`config.mk`:
```
export PLATFORM = asap7
export DESIGN_NAME = uart_tx_fifo
export DESIGN_NICKNAME = d
export VERILOG_FILES = /design/src/rtl/uart_tx_fifo.sv
export SDC_FILE = /design/constraint.sdc
export NUM_CORES = 1
export LEC_CHECK = 0
export ABC_AREA = 1
export BUFFER_PORTS_ARGS = -buffer_cell BUFx2_ASAP7_75t_R
export CORE_MARGIN = 1
export CORE_UTILIZATION = 55
export CORNER = WC
export CTS_BUF_LIST = BUFx4_ASAP7_75t_R BUFx8_ASAP7_75t_R
export CTS_CLUSTER_SIZE = 16
export DETAILED_ROUTE_END_ITERATION = 16
export PLACE_DENSITY = 0.73
export SLEW_MARGIN = 20
export SYNTH_ARGS = -nofsm -noshare
export SYNTH_HDL_FRONTEND = slang
export SYNTH_SLANG_ARGS = --single-unit
```
`constraint.sdc`:
```
# times in ps, capacitances in fF
create_clock -name clk -period 1630 [get_ports clk]
set_clock_uncertainty 10 [all_clocks]
set_input_delay 407.5 -clock clk [delete_from_list [all_inputs] [get_ports clk]]
set_output_delay 407.5 -clock clk [all_outputs]
set_load 1 [all_outputs]
```
`src/rtl/uart_tx_fifo.sv`:
```
// uart_tx_fifo: byte FIFO that drains into a uart transmitter, one byte per idle period.
module uart_tx_fifo #(
  parameter int DEPTH_LOG2 = 4
) (
  input  logic                clk,
  input  logic                rst,
  input  logic [7:0]          in_data,
  input  logic                in_wr,
  output logic                in_full,
  output logic [DEPTH_LOG2:0] count,
  output logic                overflow,
  output logic [7:0]          tx_data,
  output logic                tx_wr,
  input  logic                tx_busy
);
  localparam int DEPTH = 2 ** DEPTH_LOG2;
  typedef enum logic [1:0] {IDLE, SEND, HOLD, WAIT} state_t;
  state_t r_state, w_next;
  logic [7:0] r_mem [DEPTH];
  logic [DEPTH_LOG2-1:0] r_rd_ptr, r_wr_ptr;
  logic [DEPTH_LOG2:0] r_count;
  logic r_overflow, r_tx_wr;
  logic [7:0] r_tx_data;
  logic w_push, w_pop;
  assign in_full  = r_count == (DEPTH_LOG2+1)'(DEPTH);
  assign w_push   = in_wr && !in_full;
  assign w_pop    = r_state == IDLE && r_count != '0 && !tx_busy;
  assign count    = r_count;
  assign overflow = r_overflow;
  assign tx_data  = r_tx_data;
  assign tx_wr    = r_tx_wr;
  // HOLD skips one cycle of tx_busy because the uart raises busy a cycle after wr
  always_comb begin
    w_next = r_state;
    case (r_state)
      IDLE:    w_next = w_pop ? SEND : IDLE;
      SEND:    w_next = HOLD;
      HOLD:    w_next = WAIT;
      WAIT:    w_next = tx_busy ? WAIT : IDLE;
      default: w_next = IDLE;
    endcase
  end
  always_ff @(posedge clk) begin
    if (rst) r_state <= IDLE;
    else     r_state <= w_next;
  end
  always_ff @(posedge clk) begin
    if (!rst && w_push) r_mem[r_wr_ptr] <= in_data;
  end
  always_ff @(posedge clk) begin
    if (rst) begin
      r_rd_ptr   <= '0;
      r_wr_ptr   <= '0;
      r_count    <= '0;
      r_overflow <= 1'b0;
      r_tx_wr    <= 1'b0;
      r_tx_data  <= 8'h00;
    end else begin
      if (w_push) r_wr_ptr <= r_wr_ptr + 1'b1;
      if (w_pop) begin
        r_rd_ptr  <= r_rd_ptr + 1'b1;
        r_tx_data <= r_mem[r_rd_ptr];
      end
      r_count <= r_count + (DEPTH_LOG2+1)'(w_push) - (DEPTH_LOG2+1)'(w_pop);
      if (in_wr && in_full) r_overflow <= 1'b1;
      r_tx_wr <= w_pop;
    end
  end
endmodule

```
==> results_dict.tcl, run 1 <==
set metrics [dict create \
    status "finished clean" \
    fin_crit_ps 857.2 \
    slowest_delay_ps 78 \
    relSlewSlack 0.3956 \
    fin_crit_sh 0.5259 \
    drt_iter0_drc 148 \
    cts_setup_buffers 0 \
    rsz0062_at_grt "no" \
    endpoint_kind "flop" \
    layout-area-overhead-vs-synth_pct 4.336 \
    ys_ff_latch 153 \
    first_global_vias 6562 \
    hold_buffers 0 \
    synthCells 859 \
    multi_input_area_sq_um 55.59 \
    fp.dieW_microns 16.22 \
    grt_max_degree 27 \
    finalHoldViolCount 0 \
    wl_per_cell_microns 2.101 \
    placed_cells 948 \
    min_path_type "reg2reg" \
    crit_required_ps 1709 \
    fillCellCount 997 \
    max_cap_viol_count 0 \
    ir_drop_uv 789.3 \
    clock_sinks 153 \
    grt_pass1_wl_microns 3305 \
    r2r-start "r_rd_ptr[0]" \
    drive_gt1_frac 0.1543 \
    dieHeight_microns 16.22 \
    clk_path_buf_depth 2 \
    placed_cell_area_sq_um 111.6 \
    drc 0 \
    rrSetupSlack_ps 915 \
    clkTransAtPathRegs_ps 25 \
    first_pass_iters 4 \
    worstSetupEndpoint "count[4]" \
    yosysUniqueCellTypes 29 \
    async_flop_share 0 \
    dp_hpwl_microns 1416 \
    hold_ws_ps 65.69 \
    design_area_sq_um 116.1 \
    cts_buffers 17 \
    fin_nets 876 \
    start_util 0.5603 \
    seqCellArea_sq_um 44.63 \
    root_buffer "BUFx4" \
    route.antenna.remaining_nets 0 \
    setup-tns-final_ps 0 \
    synth_area_sq_um 111.3 \
    drt-total-wl_microns 2057 \
    crit_start "tx_busy" \
    worstPathArrival_ps 937 \
    core_sq_um 198.6 \
    via_count 6976 \
    worst_pin_slew_ps 193.4 \
    path_cells "BUFx2 > INVx1 > AND3x1 > OAI21x1 > BUFx2 > NOR2x1 > INVx1 > AO21x1 > FAx1 > OR3x1 > OA21x2 > OR2x2 > AND3x1" \
    vias_per_cell 7.126 \
    ys_seq_area_frac 0.4009 \
    gr-usage-all-layers 0.09939 \
    clock_latency_ps 120 \
    crit_type "in2reg" \
    final_cells 979 \
    fmax_mhz 1167 \
    cts_tree "done" \
    synth_area_per_cell_sq_um 0.1296 \
    p_per_area_nw_per_um2 2533 \
    critPathMaxFanout 21 \
    rows 52 \
    htree_levels 4 \
    yosysWarnings 1 \
    ys.flop_type "DFFHQNx1" \
    final_cell_mix "152 x DFFHQNx1, 141 x NAND2x1, 136 x OAI21x1, 104 x INVx1, 74 x AO21x1" \
    syn-num-nets 872 \
    critical_path.slowest_cell "BUFx2" \
    overflow 0 \
    io_buffers 27 \
    r2r-end "tx_data[4]" \
    finalPower_mw 0.2942 \
    pin_count 28 \
    final_common_cell "DFFHQNx1" \
    gp_congestion 0.5785 \
    critPathLaunchType "input pin" \
    whs_path_depth 1 \
    n_antenna_cell 0 \
    report.final.slew_viol_count 0 \
    r2r_cells 7 \
    leakagePower_nw 1396 \
    die_area_sq_um 263.2 \
    post_cts_resized 0 \
    setup_violations 0 \
]
logic make-up after synthesis:
group | share of synthesized area
buffers and inverters | 0.09957
flip-flops | 0.4009
adder cells (fa/ha/maj) | 0.001834
AND/OR/NAND/NOR | 0.1956
XOR/XNOR | 0.001441
AO/OA/AOI/OAI | 0.3007
registers in the layout, summed over array words and instances, names as in the netlist:
register / count
r_mem: 128
r_wr_ptr: 4
tx_data: 8
r_state: 2
count: 5
overflow: 1
r_rd_ptr: 4
tx_wr: 1
final cells by class:
cell class | instances | area share
clock buffers | 25 | 0.03516
clock inverters | 6 | 0.004018
inverters | 108 | 0.04181
multi-input cells | 538 | 0.4788
flip-flops and latches | 153 | 0.3844
well taps | 104 | 0.02612
repair buffers | 45 | 0.02976
per-stage QoR:
stage | util | setup WS (ps)
after floorplan | - | 787.4
after global placement | 0.5593 | 665.9
after CTS | 0.5846 | 774.3
after detailed placement | 0.5617 | 653.4
after global routing | 0.5846 | 758.7
final | 0.5846 | 772.8
synth_stat cells, drive strengths merged, types with 2 or more instances:
master	number	share of area
AND2	11	0.0086
OAI21	136	0.14
OR3	21	0.017
AND3	9	0.0071
NAND2	147	0.12
AOI221	8	0.015
OA22	8	0.010
AO21	74	0.058
AOI21	53	0.056
BUF	60	0.056
NOR2	45	0.040
OAI22	2	0.0026
OA21	17	0.016
DFFHQN	153	0.40
INV	108	0.043
NAND3	2	0.0029
how the worst min path moves through the flow:
stage / from / slack (ps) / to
floorplan: r_mem[8][2] / 63 / r_mem[8][2]
global placement: r_mem[8][2] / 65 / r_mem[8][2]
detailed placement: r_mem[8][2] / 65 / r_mem[8][2]
CTS: r_mem[8][2] / 66 / r_mem[8][2]
global route: r_mem[12][1] / 67 / r_mem[12][1]
finish: r_mem[8][2] / 66 / r_mem[8][2]
power by group:
| group | internal [mW] | total, mW | switching (mW) | leakage, nW |
|---|---|---|---|---|
| registers | 0.115 | 0.126 | 0.0110 | 462 |
| clock network | 0.0386 | 0.0698 | 0.0311 | 83.0 |
| logic | 0.0415 | 0.0979 | 0.0556 | 852 |
| total | 0.195 | 0.294 | 0.0977 | 1400 |
routing by layer:
layer	GRT usage	up-vias	wire, microns
M7	0	-	0
M6	0	0	0
M5	0.02048	0	30
M4	0.02585	30	164
M3	0.2058	295	1058
M2	0.2296	3866	803
M1	-	2785	-
critical path: cells and delay by family:
family | cells | cell delay [ps]
and+or+nand+nor | 5 | 210
buffers and inverters | 4 | 159
AOI/OAI and AO/OA | 3 | 102
adders and majority gates | 1 | 57
Power figures use the tool's default switching activity.
==> run 2, diff against run 1 <==
==> constraint.sdc (replaced) <==
# times in ps, capacitances in fF
create_clock -name clk -period 890 [get_ports clk]
set_clock_uncertainty 10 [all_clocks]
set_input_delay 222.5 -clock clk [delete_from_list [all_inputs] [get_ports clk]]
set_output_delay 222.5 -clock clk [all_outputs]
set_load 1 [all_outputs]
==> run 2 against run 1 <==
Against the previous run: first-iteration DRC count decreased by 4.1%; global-route usage shrank 0.16 points; via count up 0.59%; die area is the same; largest power group unchanged; highest routed layer unchanged.
==> results_dict.tcl, run 2 (synthesis gave the netlist of run 1 again) <==
set metrics [dict create \
    clock_sinks 153 \
    endpoint_kind "output port" \
    combPwrFrac 0.335 \
    cts_setup_buffers 0 \
    placed_cell_area_sq_um 112.2 \
    seqPwrFrac 0.427 \
    fin_crit_sh 0.7092 \
    r2r-start "count[2]" \
    design_area_sq_um 118.6 \
    fp.dieW_microns 16.22 \
    clk_path_buf_depth 2 \
    n_antenna_cell 0 \
    min_path_type "reg2reg" \
    finalPower_mw 0.5444 \
    crit_cells 4 \
    start_util 0.5603 \
    final_cell_mix "152 x DFFHQNx1, 141 x NAND2x1, 136 x OAI21x1, 104 x INVx1, 74 x AO21x1" \
    vias_per_cell 7.059 \
    grt_pass1_wl_microns 3285 \
    first_pass_iters 4 \
    core_sq_um 198.6 \
    leakagePower_nw 1463 \
    overflow 0 \
    crit_start "count[2]" \
    top_register "r_mem" \
    rows 52 \
    io_buffers 27 \
    fin_crit_ps 631.2 \
    die_area_sq_um 263.2 \
    routed.top_layer "M5" \
    largest_reg_flops 128 \
    final_cells 994 \
    wl_m3_microns 1052 \
    hold_buffers 0 \
    wl_per_cell_microns 2.049 \
    path_cells "AND2x2 > NAND2x1 > NOR2x1 > BUFx2" \
    fmax_mhz 1584 \
    max_cap_viol_count 0 \
    r2r_cells 11 \
    crit_buf_inv 1 \
    p_switching_mw 0.1898 \
    relSlewSlack 0.2284 \
    dp_hpwl_microns 1428 \
    dieHeight_microns 16.22 \
    critical_path.slowest_cell "DFFHQNx1" \
    first_global_vias 6624 \
    drt_iter0_drc 142 \
    drive_gt1_frac 0.1685 \
    placed_cells 952 \
    root_buffer "BUFx4" \
    whs_path_depth 1 \
    cts_tree "done" \
    fin_util 0.5970 \
    setup_violations 0 \
    min_from "r_mem[13][5]" \
    clkTransAtPathRegs_ps 29 \
    layout-area-overhead-vs-synth_pct 6.551 \
    route.antenna.remaining_nets 0 \
    finalHoldViolCount 0 \
    post_cts_resized 0 \
    status "finished clean" \
    htree_levels 4 \
    crit_type "reg2out" \
    report.final.slew_viol_count 0 \
    grt_max_degree 41 \
    final_common_cell "DFFHQNx1" \
    crit_required_ps 658 \
    gp_congestion 0.5905 \
    via_count 7017 \
    ir_drop_uv 1388 \
    worstPathArrival_ps 399 \
    p_int_mw 0.3531 \
    slowest_delay_ps 115 \
    gr-usage-all-layers 0.09778 \
    critPathMaxFanout 5 \
    p_sw_frac 0.3487 \
    drt-m2-wl_microns 794 \
    setup-tns-final_ps 0 \
    cp_top_family "simple AND/OR/NAND/NOR gates" \
    pin_count 28 \
    worst_pin_slew_ps 246.9 \
    wl_m4_microns 151 \
    cts_buffers 17 \
    critPathLaunchType "flop" \
    fin_nets 890 \
    rsz0062_at_grt "no" \
    drt-total-wl_microns 2037 \
    drc 0 \
    clock_latency_ps 118 \
    clockPowerShare 0.237 \
    p_per_area_nw_per_um2 4591 \
    fillCellCount 1000 \
]
[run 2: cell type report]
| class | instances | area, sq um | area share |
|---|---|---|---|
| multi-input cells | 538 | 55.59 | 0.4688 |
| repair buffers | 59 | 5.424 | 0.04574 |
| inverters | 108 | 4.855 | 0.04094 |
| flip-flops and latches | 153 | 44.63 | 0.3764 |
| well taps | 104 | 3.033 | 0.02557 |
| clock inverters | 13 | 1.793 | 0.01512 |
| clock buffers | 19 | 3.251 | 0.02742 |
[run 2: through the flow]
| stage | worst slack (ps) | hold WS [ps] |
|---|---|---|
| CTS | 255.8 | 65.78 |
| detailed placement | 193.2 | 65.63 |
| floorplan | 232.4 | 62.61 |
| global placement | 202.3 | 64.81 |
| global route | 241.5 | 68.52 |
| finish | 258.8 | 65.15 |
[run 2: power groups by stage]
stage | Sequential [mW] | Clock [mW] | Combinational, mW
global placement | 0.238 | 0 | 0.177
detailed placement | 0.238 | 0 | 0.182
floorplan | 0.231 | 0 | 0.161
CTS | 0.232 | 0.130 | 0.183
finish | 0.232 | 0.129 | 0.183
global route | 0.234 | 0.135 | 0.193
[run 2: worst paths after layout]
| kind | endpoint | slack (ps) |
|---|---|---|
| setup / recovery | in_full | 259 |
| hold / removal | r_mem[13][5] | 65 |
| setup reg to reg | count[4] | 310 |
| hold reg to reg | r_mem[13][5] | 65 |
[run 2: layer usage]
| metal | global-route usage | vias up |
|---|---|---|
| M1 | - | 2814 |
| M2 | 0.2243 | 3862 |
| M3 | 0.2035 | 304 |
| M4 | 0.02286 | 37 |
| M5 | 0.02312 | 0 |
| M6 | 0 | 0 |
| M7 | 0 | - |
==> run 3, diff against run 2 <==
--- a/config.mk
+++ b/config.mk
@@ -5,7 +5,7 @@
 export SDC_FILE = /design/constraint.sdc
 export NUM_CORES = 1
 export LEC_CHECK = 0
-export ABC_AREA = 1
+export ABC_AREA = 0
 export BUFFER_PORTS_ARGS = -buffer_cell BUFx2_ASAP7_75t_R
 export CORE_MARGIN = 1
 export CORE_UTILIZATION = 55
@@ -13,7 +13,7 @@
 export CTS_BUF_LIST = BUFx4_ASAP7_75t_R BUFx8_ASAP7_75t_R
 export CTS_CLUSTER_SIZE = 16
 export DETAILED_ROUTE_END_ITERATION = 16
-export PLACE_DENSITY = 0.73
+export PLACE_DENSITY = 0.76
 export SLEW_MARGIN = 20
 export SYNTH_ARGS = -nofsm -noshare
 export SYNTH_HDL_FRONTEND = slang
==> constraint.sdc (replaced) <==
# times in ps, capacitances in fF
create_clock -name clk -period 555 [get_ports clk]
set_clock_uncertainty 10 [all_clocks]
set_input_delay 138.75 -clock clk [delete_from_list [all_inputs] [get_ports clk]]
set_output_delay 138.75 -clock clk [all_outputs]
set_load 1 [all_outputs]
==> run 3 against run 2 <==
Against the previous run: clock power increased by 56%; global-route usage decreased by 0.34 points; critical endpoint is now count[4]; worst setup slack got worse by 260 ps; total power increased by 65%; synthesized cell count decreased by 3.7%; cell count decreased by 3.4%; design area decreased by 5.6%; combinational power increased by 72%; clock-buffer cell count increased by 3; largest power group unchanged.
==> results_dict.tcl, run 3 <==
set metrics [dict create \
    fin_util 0.5881 \
    ir_drop_uv 2191 \
    clk_path_buf_depth 2 \
    route.antenna.remaining_nets 0 \
    fin_nets 858 \
    cts_tree "done" \
    clock_sinks 153 \
    drt_iter0_drc 140 \
    r2r-end "count[4]" \
    fmax_mhz 1803 \
    slowest_delay_ps 87 \
    max_cap_viol_count 0 \
    rrSetupSlack_ps 0.5 \
    dp_hpwl_microns 1268 \
    hold_ws_ps 41.74 \
    status "finished clean" \
    synthCells 827 \
    synth_area_sq_um 106.3 \
    io_buffers 27 \
    fin_crit_sh 0.9991 \
    fin_ws_ps 0.4821 \
    drt-total-wl_microns 1873 \
    crit_start "count[2]" \
    fillCellCount 938 \
    finalHoldViolCount 0 \
    p_per_area_nw_per_um2 8038 \
    yosysUniqueCellTypes 30 \
    clock_latency_ps 117 \
    ys_ff_latch 153 \
    relSlewSlack 0.2958 \
    root_buffer "BUFx4" \
    die_area_sq_um 252.9 \
    path_cells "BUFx3 > AND3x2 > AO31x2 > XNOR2x2 > OR2x2 > FAx1 > INVx1 > OR4x2 > OA21x2 > XNOR2x2 > AND2x2" \
    first_global_vias 6400 \
    r2r-start "count[2]" \
    overflow 0 \
    min_path_type "in2reg" \
    placed_cell_area_sq_um 107.2 \
    worstPathArrival_ps 645 \
    setup-tns-final_ps 0 \
    layout-area-overhead-vs-synth_pct 5.307 \
    final_common_cell "DFFHQNx1" \
    rsz0062_at_grt "yes" \
    start_util 0.5584 \
    leakagePower_nw 1354 \
    cts_buffers 17 \
    rows 51 \
    placed_cells 925 \
    crit_type "reg2reg" \
    gr-usage-all-layers 0.09442 \
    fin_crit_ps 554.5 \
    dpl_worst_slack_ps -28.68 \
    ys_seq_area_frac 0.4197 \
    via_count 6858 \
    gp_congestion 0.5948 \
    final_cells 960 \
    wl_per_cell_microns 1.951 \
    critical_path.slowest_cell "DFFHQNx1" \
    pin_count 28 \
    setup_violations 0 \
    async_flop_share 0 \
    grt_max_degree 54 \
    synthTopCellsByArea "DFFHQNx1 42%, NAND2x1 9.3%, NOR2x1 8.1%" \
    synth_area_per_cell_sq_um 0.1285 \
    clkTransAtPathRegs_ps 26 \
    report.final.slew_viol_count 0 \
    worst_pin_slew_ps 225.4 \
    critPathLaunchType "flop" \
    ys.flop_type "DFFHQNx1" \
    n_antenna_cell 0 \
    dieHeight_microns 15.90 \
    drive_gt1_frac 0.3112 \
    synth_largest_area_cell "DFFHQNx1" \
    synth.most_common_cell "DFFHQNx1" \
    design_area_sq_um 111.9 \
    first_pass_iters 4 \
    endpoint_kind "flop" \
    vias_per_cell 7.144 \
    synthTopCellsByCount "153 x DFFHQNx1, 113 x NAND2x1, 99 x NOR2x1, 96 x AO21x1, 91 x INVx1" \
    yosysTopAreaCellShare 0.4197 \
    core_sq_um 190.4 \
    final_cell_mix "151 x DFFHQNx1, 113 x NAND2x1, 98 x NOR2x1, 96 x AO21x1, 91 x INVx1" \
    finalPower_mw 0.8998 \
    r2r_cells 11 \
    critPathMaxFanout 3 \
    crit_top_cell "XNOR2x2" \
    worstSetupEndpoint "count[4]" \
    largest_reg_flops 128 \
    grt_pass1_wl_microns 3008 \
    htree_levels 4 \
    crit_required_ps 646 \
    top_register "r_mem" \
    drc 0 \
    syn-num-nets 840 \
    fp.dieW_microns 15.90 \
    yosysWarnings 1 \
]
run 3: layer usage:
layer  wire length, microns  share of wire  GRT usage  vias up
M7                        0              0          0        -
M4                      165          0.088    0.02440       45
M1                        -              -          -     2766
M6                        0              0          0        0
M5                       44          0.023    0.02715        0
M3                      923           0.49     0.1920      358
M2                      739           0.39     0.2158     3689
run 3: cell families after synthesis:
kind of cell / Yosys count / synth area share
buffers and inverters: 163 / 0.1088
adders and majority gates: 1 / 0.001920
xor gates and xnor gates: 12 / 0.01810
DFF: 153 / 0.4197
AOI/OAI and AO/OA: 227 / 0.2233
and+or+nand+nor: 271 / 0.2282
run 3: worst min-delay path by stage:
stage / start / end / slack (ps) / depth (start not counted)
finish: rst / r_rd_ptr[1] / 42 / 2
detailed placement: r_mem[9][4] / r_mem[9][4] / 67 / 1
CTS: rst / r_rd_ptr[1] / 38 / 2
floorplan: r_mem[9][2] / r_mem[9][2] / 64 / 1
global route: rst / r_rd_ptr[1] / 32 / 2
global placement: r_mem[9][7] / r_mem[9][7] / 66 / 1
run 3: final cells by class:
class / count / area (sq um) / area share
Multi-Input combinational cell: 511 / 50.20 / 0.4484
Sequential cell: 153 / 44.67 / 0.3991
Timing Repair Buffer: 70 / 5.540 / 0.04949
Inverter: 92 / 4.039 / 0.03608
Clock buffer: 22 / 3.703 / 0.03308
Tap cell: 102 / 2.974 / 0.02657
Clock inverter: 10 / 0.8165 / 0.007294
run 3: worst max-delay path: cells and delay by family (launching register included):
family | cells | cell delay (ps)
AO/OA/AOI/OAI | 2 | 67
XOR/XNOR | 2 | 99
adder cells (fa/ha/maj) | 1 | 40
buffers and inverters | 2 | 57
flip-flops | 1 | 87
AND/OR/NAND/NOR | 4 | 179
run 3: repair_timing:
item                       in CTS  in global routing
setup buffers                   2                  1
setup endpoints to repair       1                  1
hold buffers                    0                  0
resized for setup               1                  0
pin swaps                       1                  0
run 3: report_power, final:
part / internal [mW] / switching, mW
combinational: 0.178 / 0.135
clock: 0.107 / 0.0937
sequential: 0.347 / 0.0384
total: 0.631 / 0.267
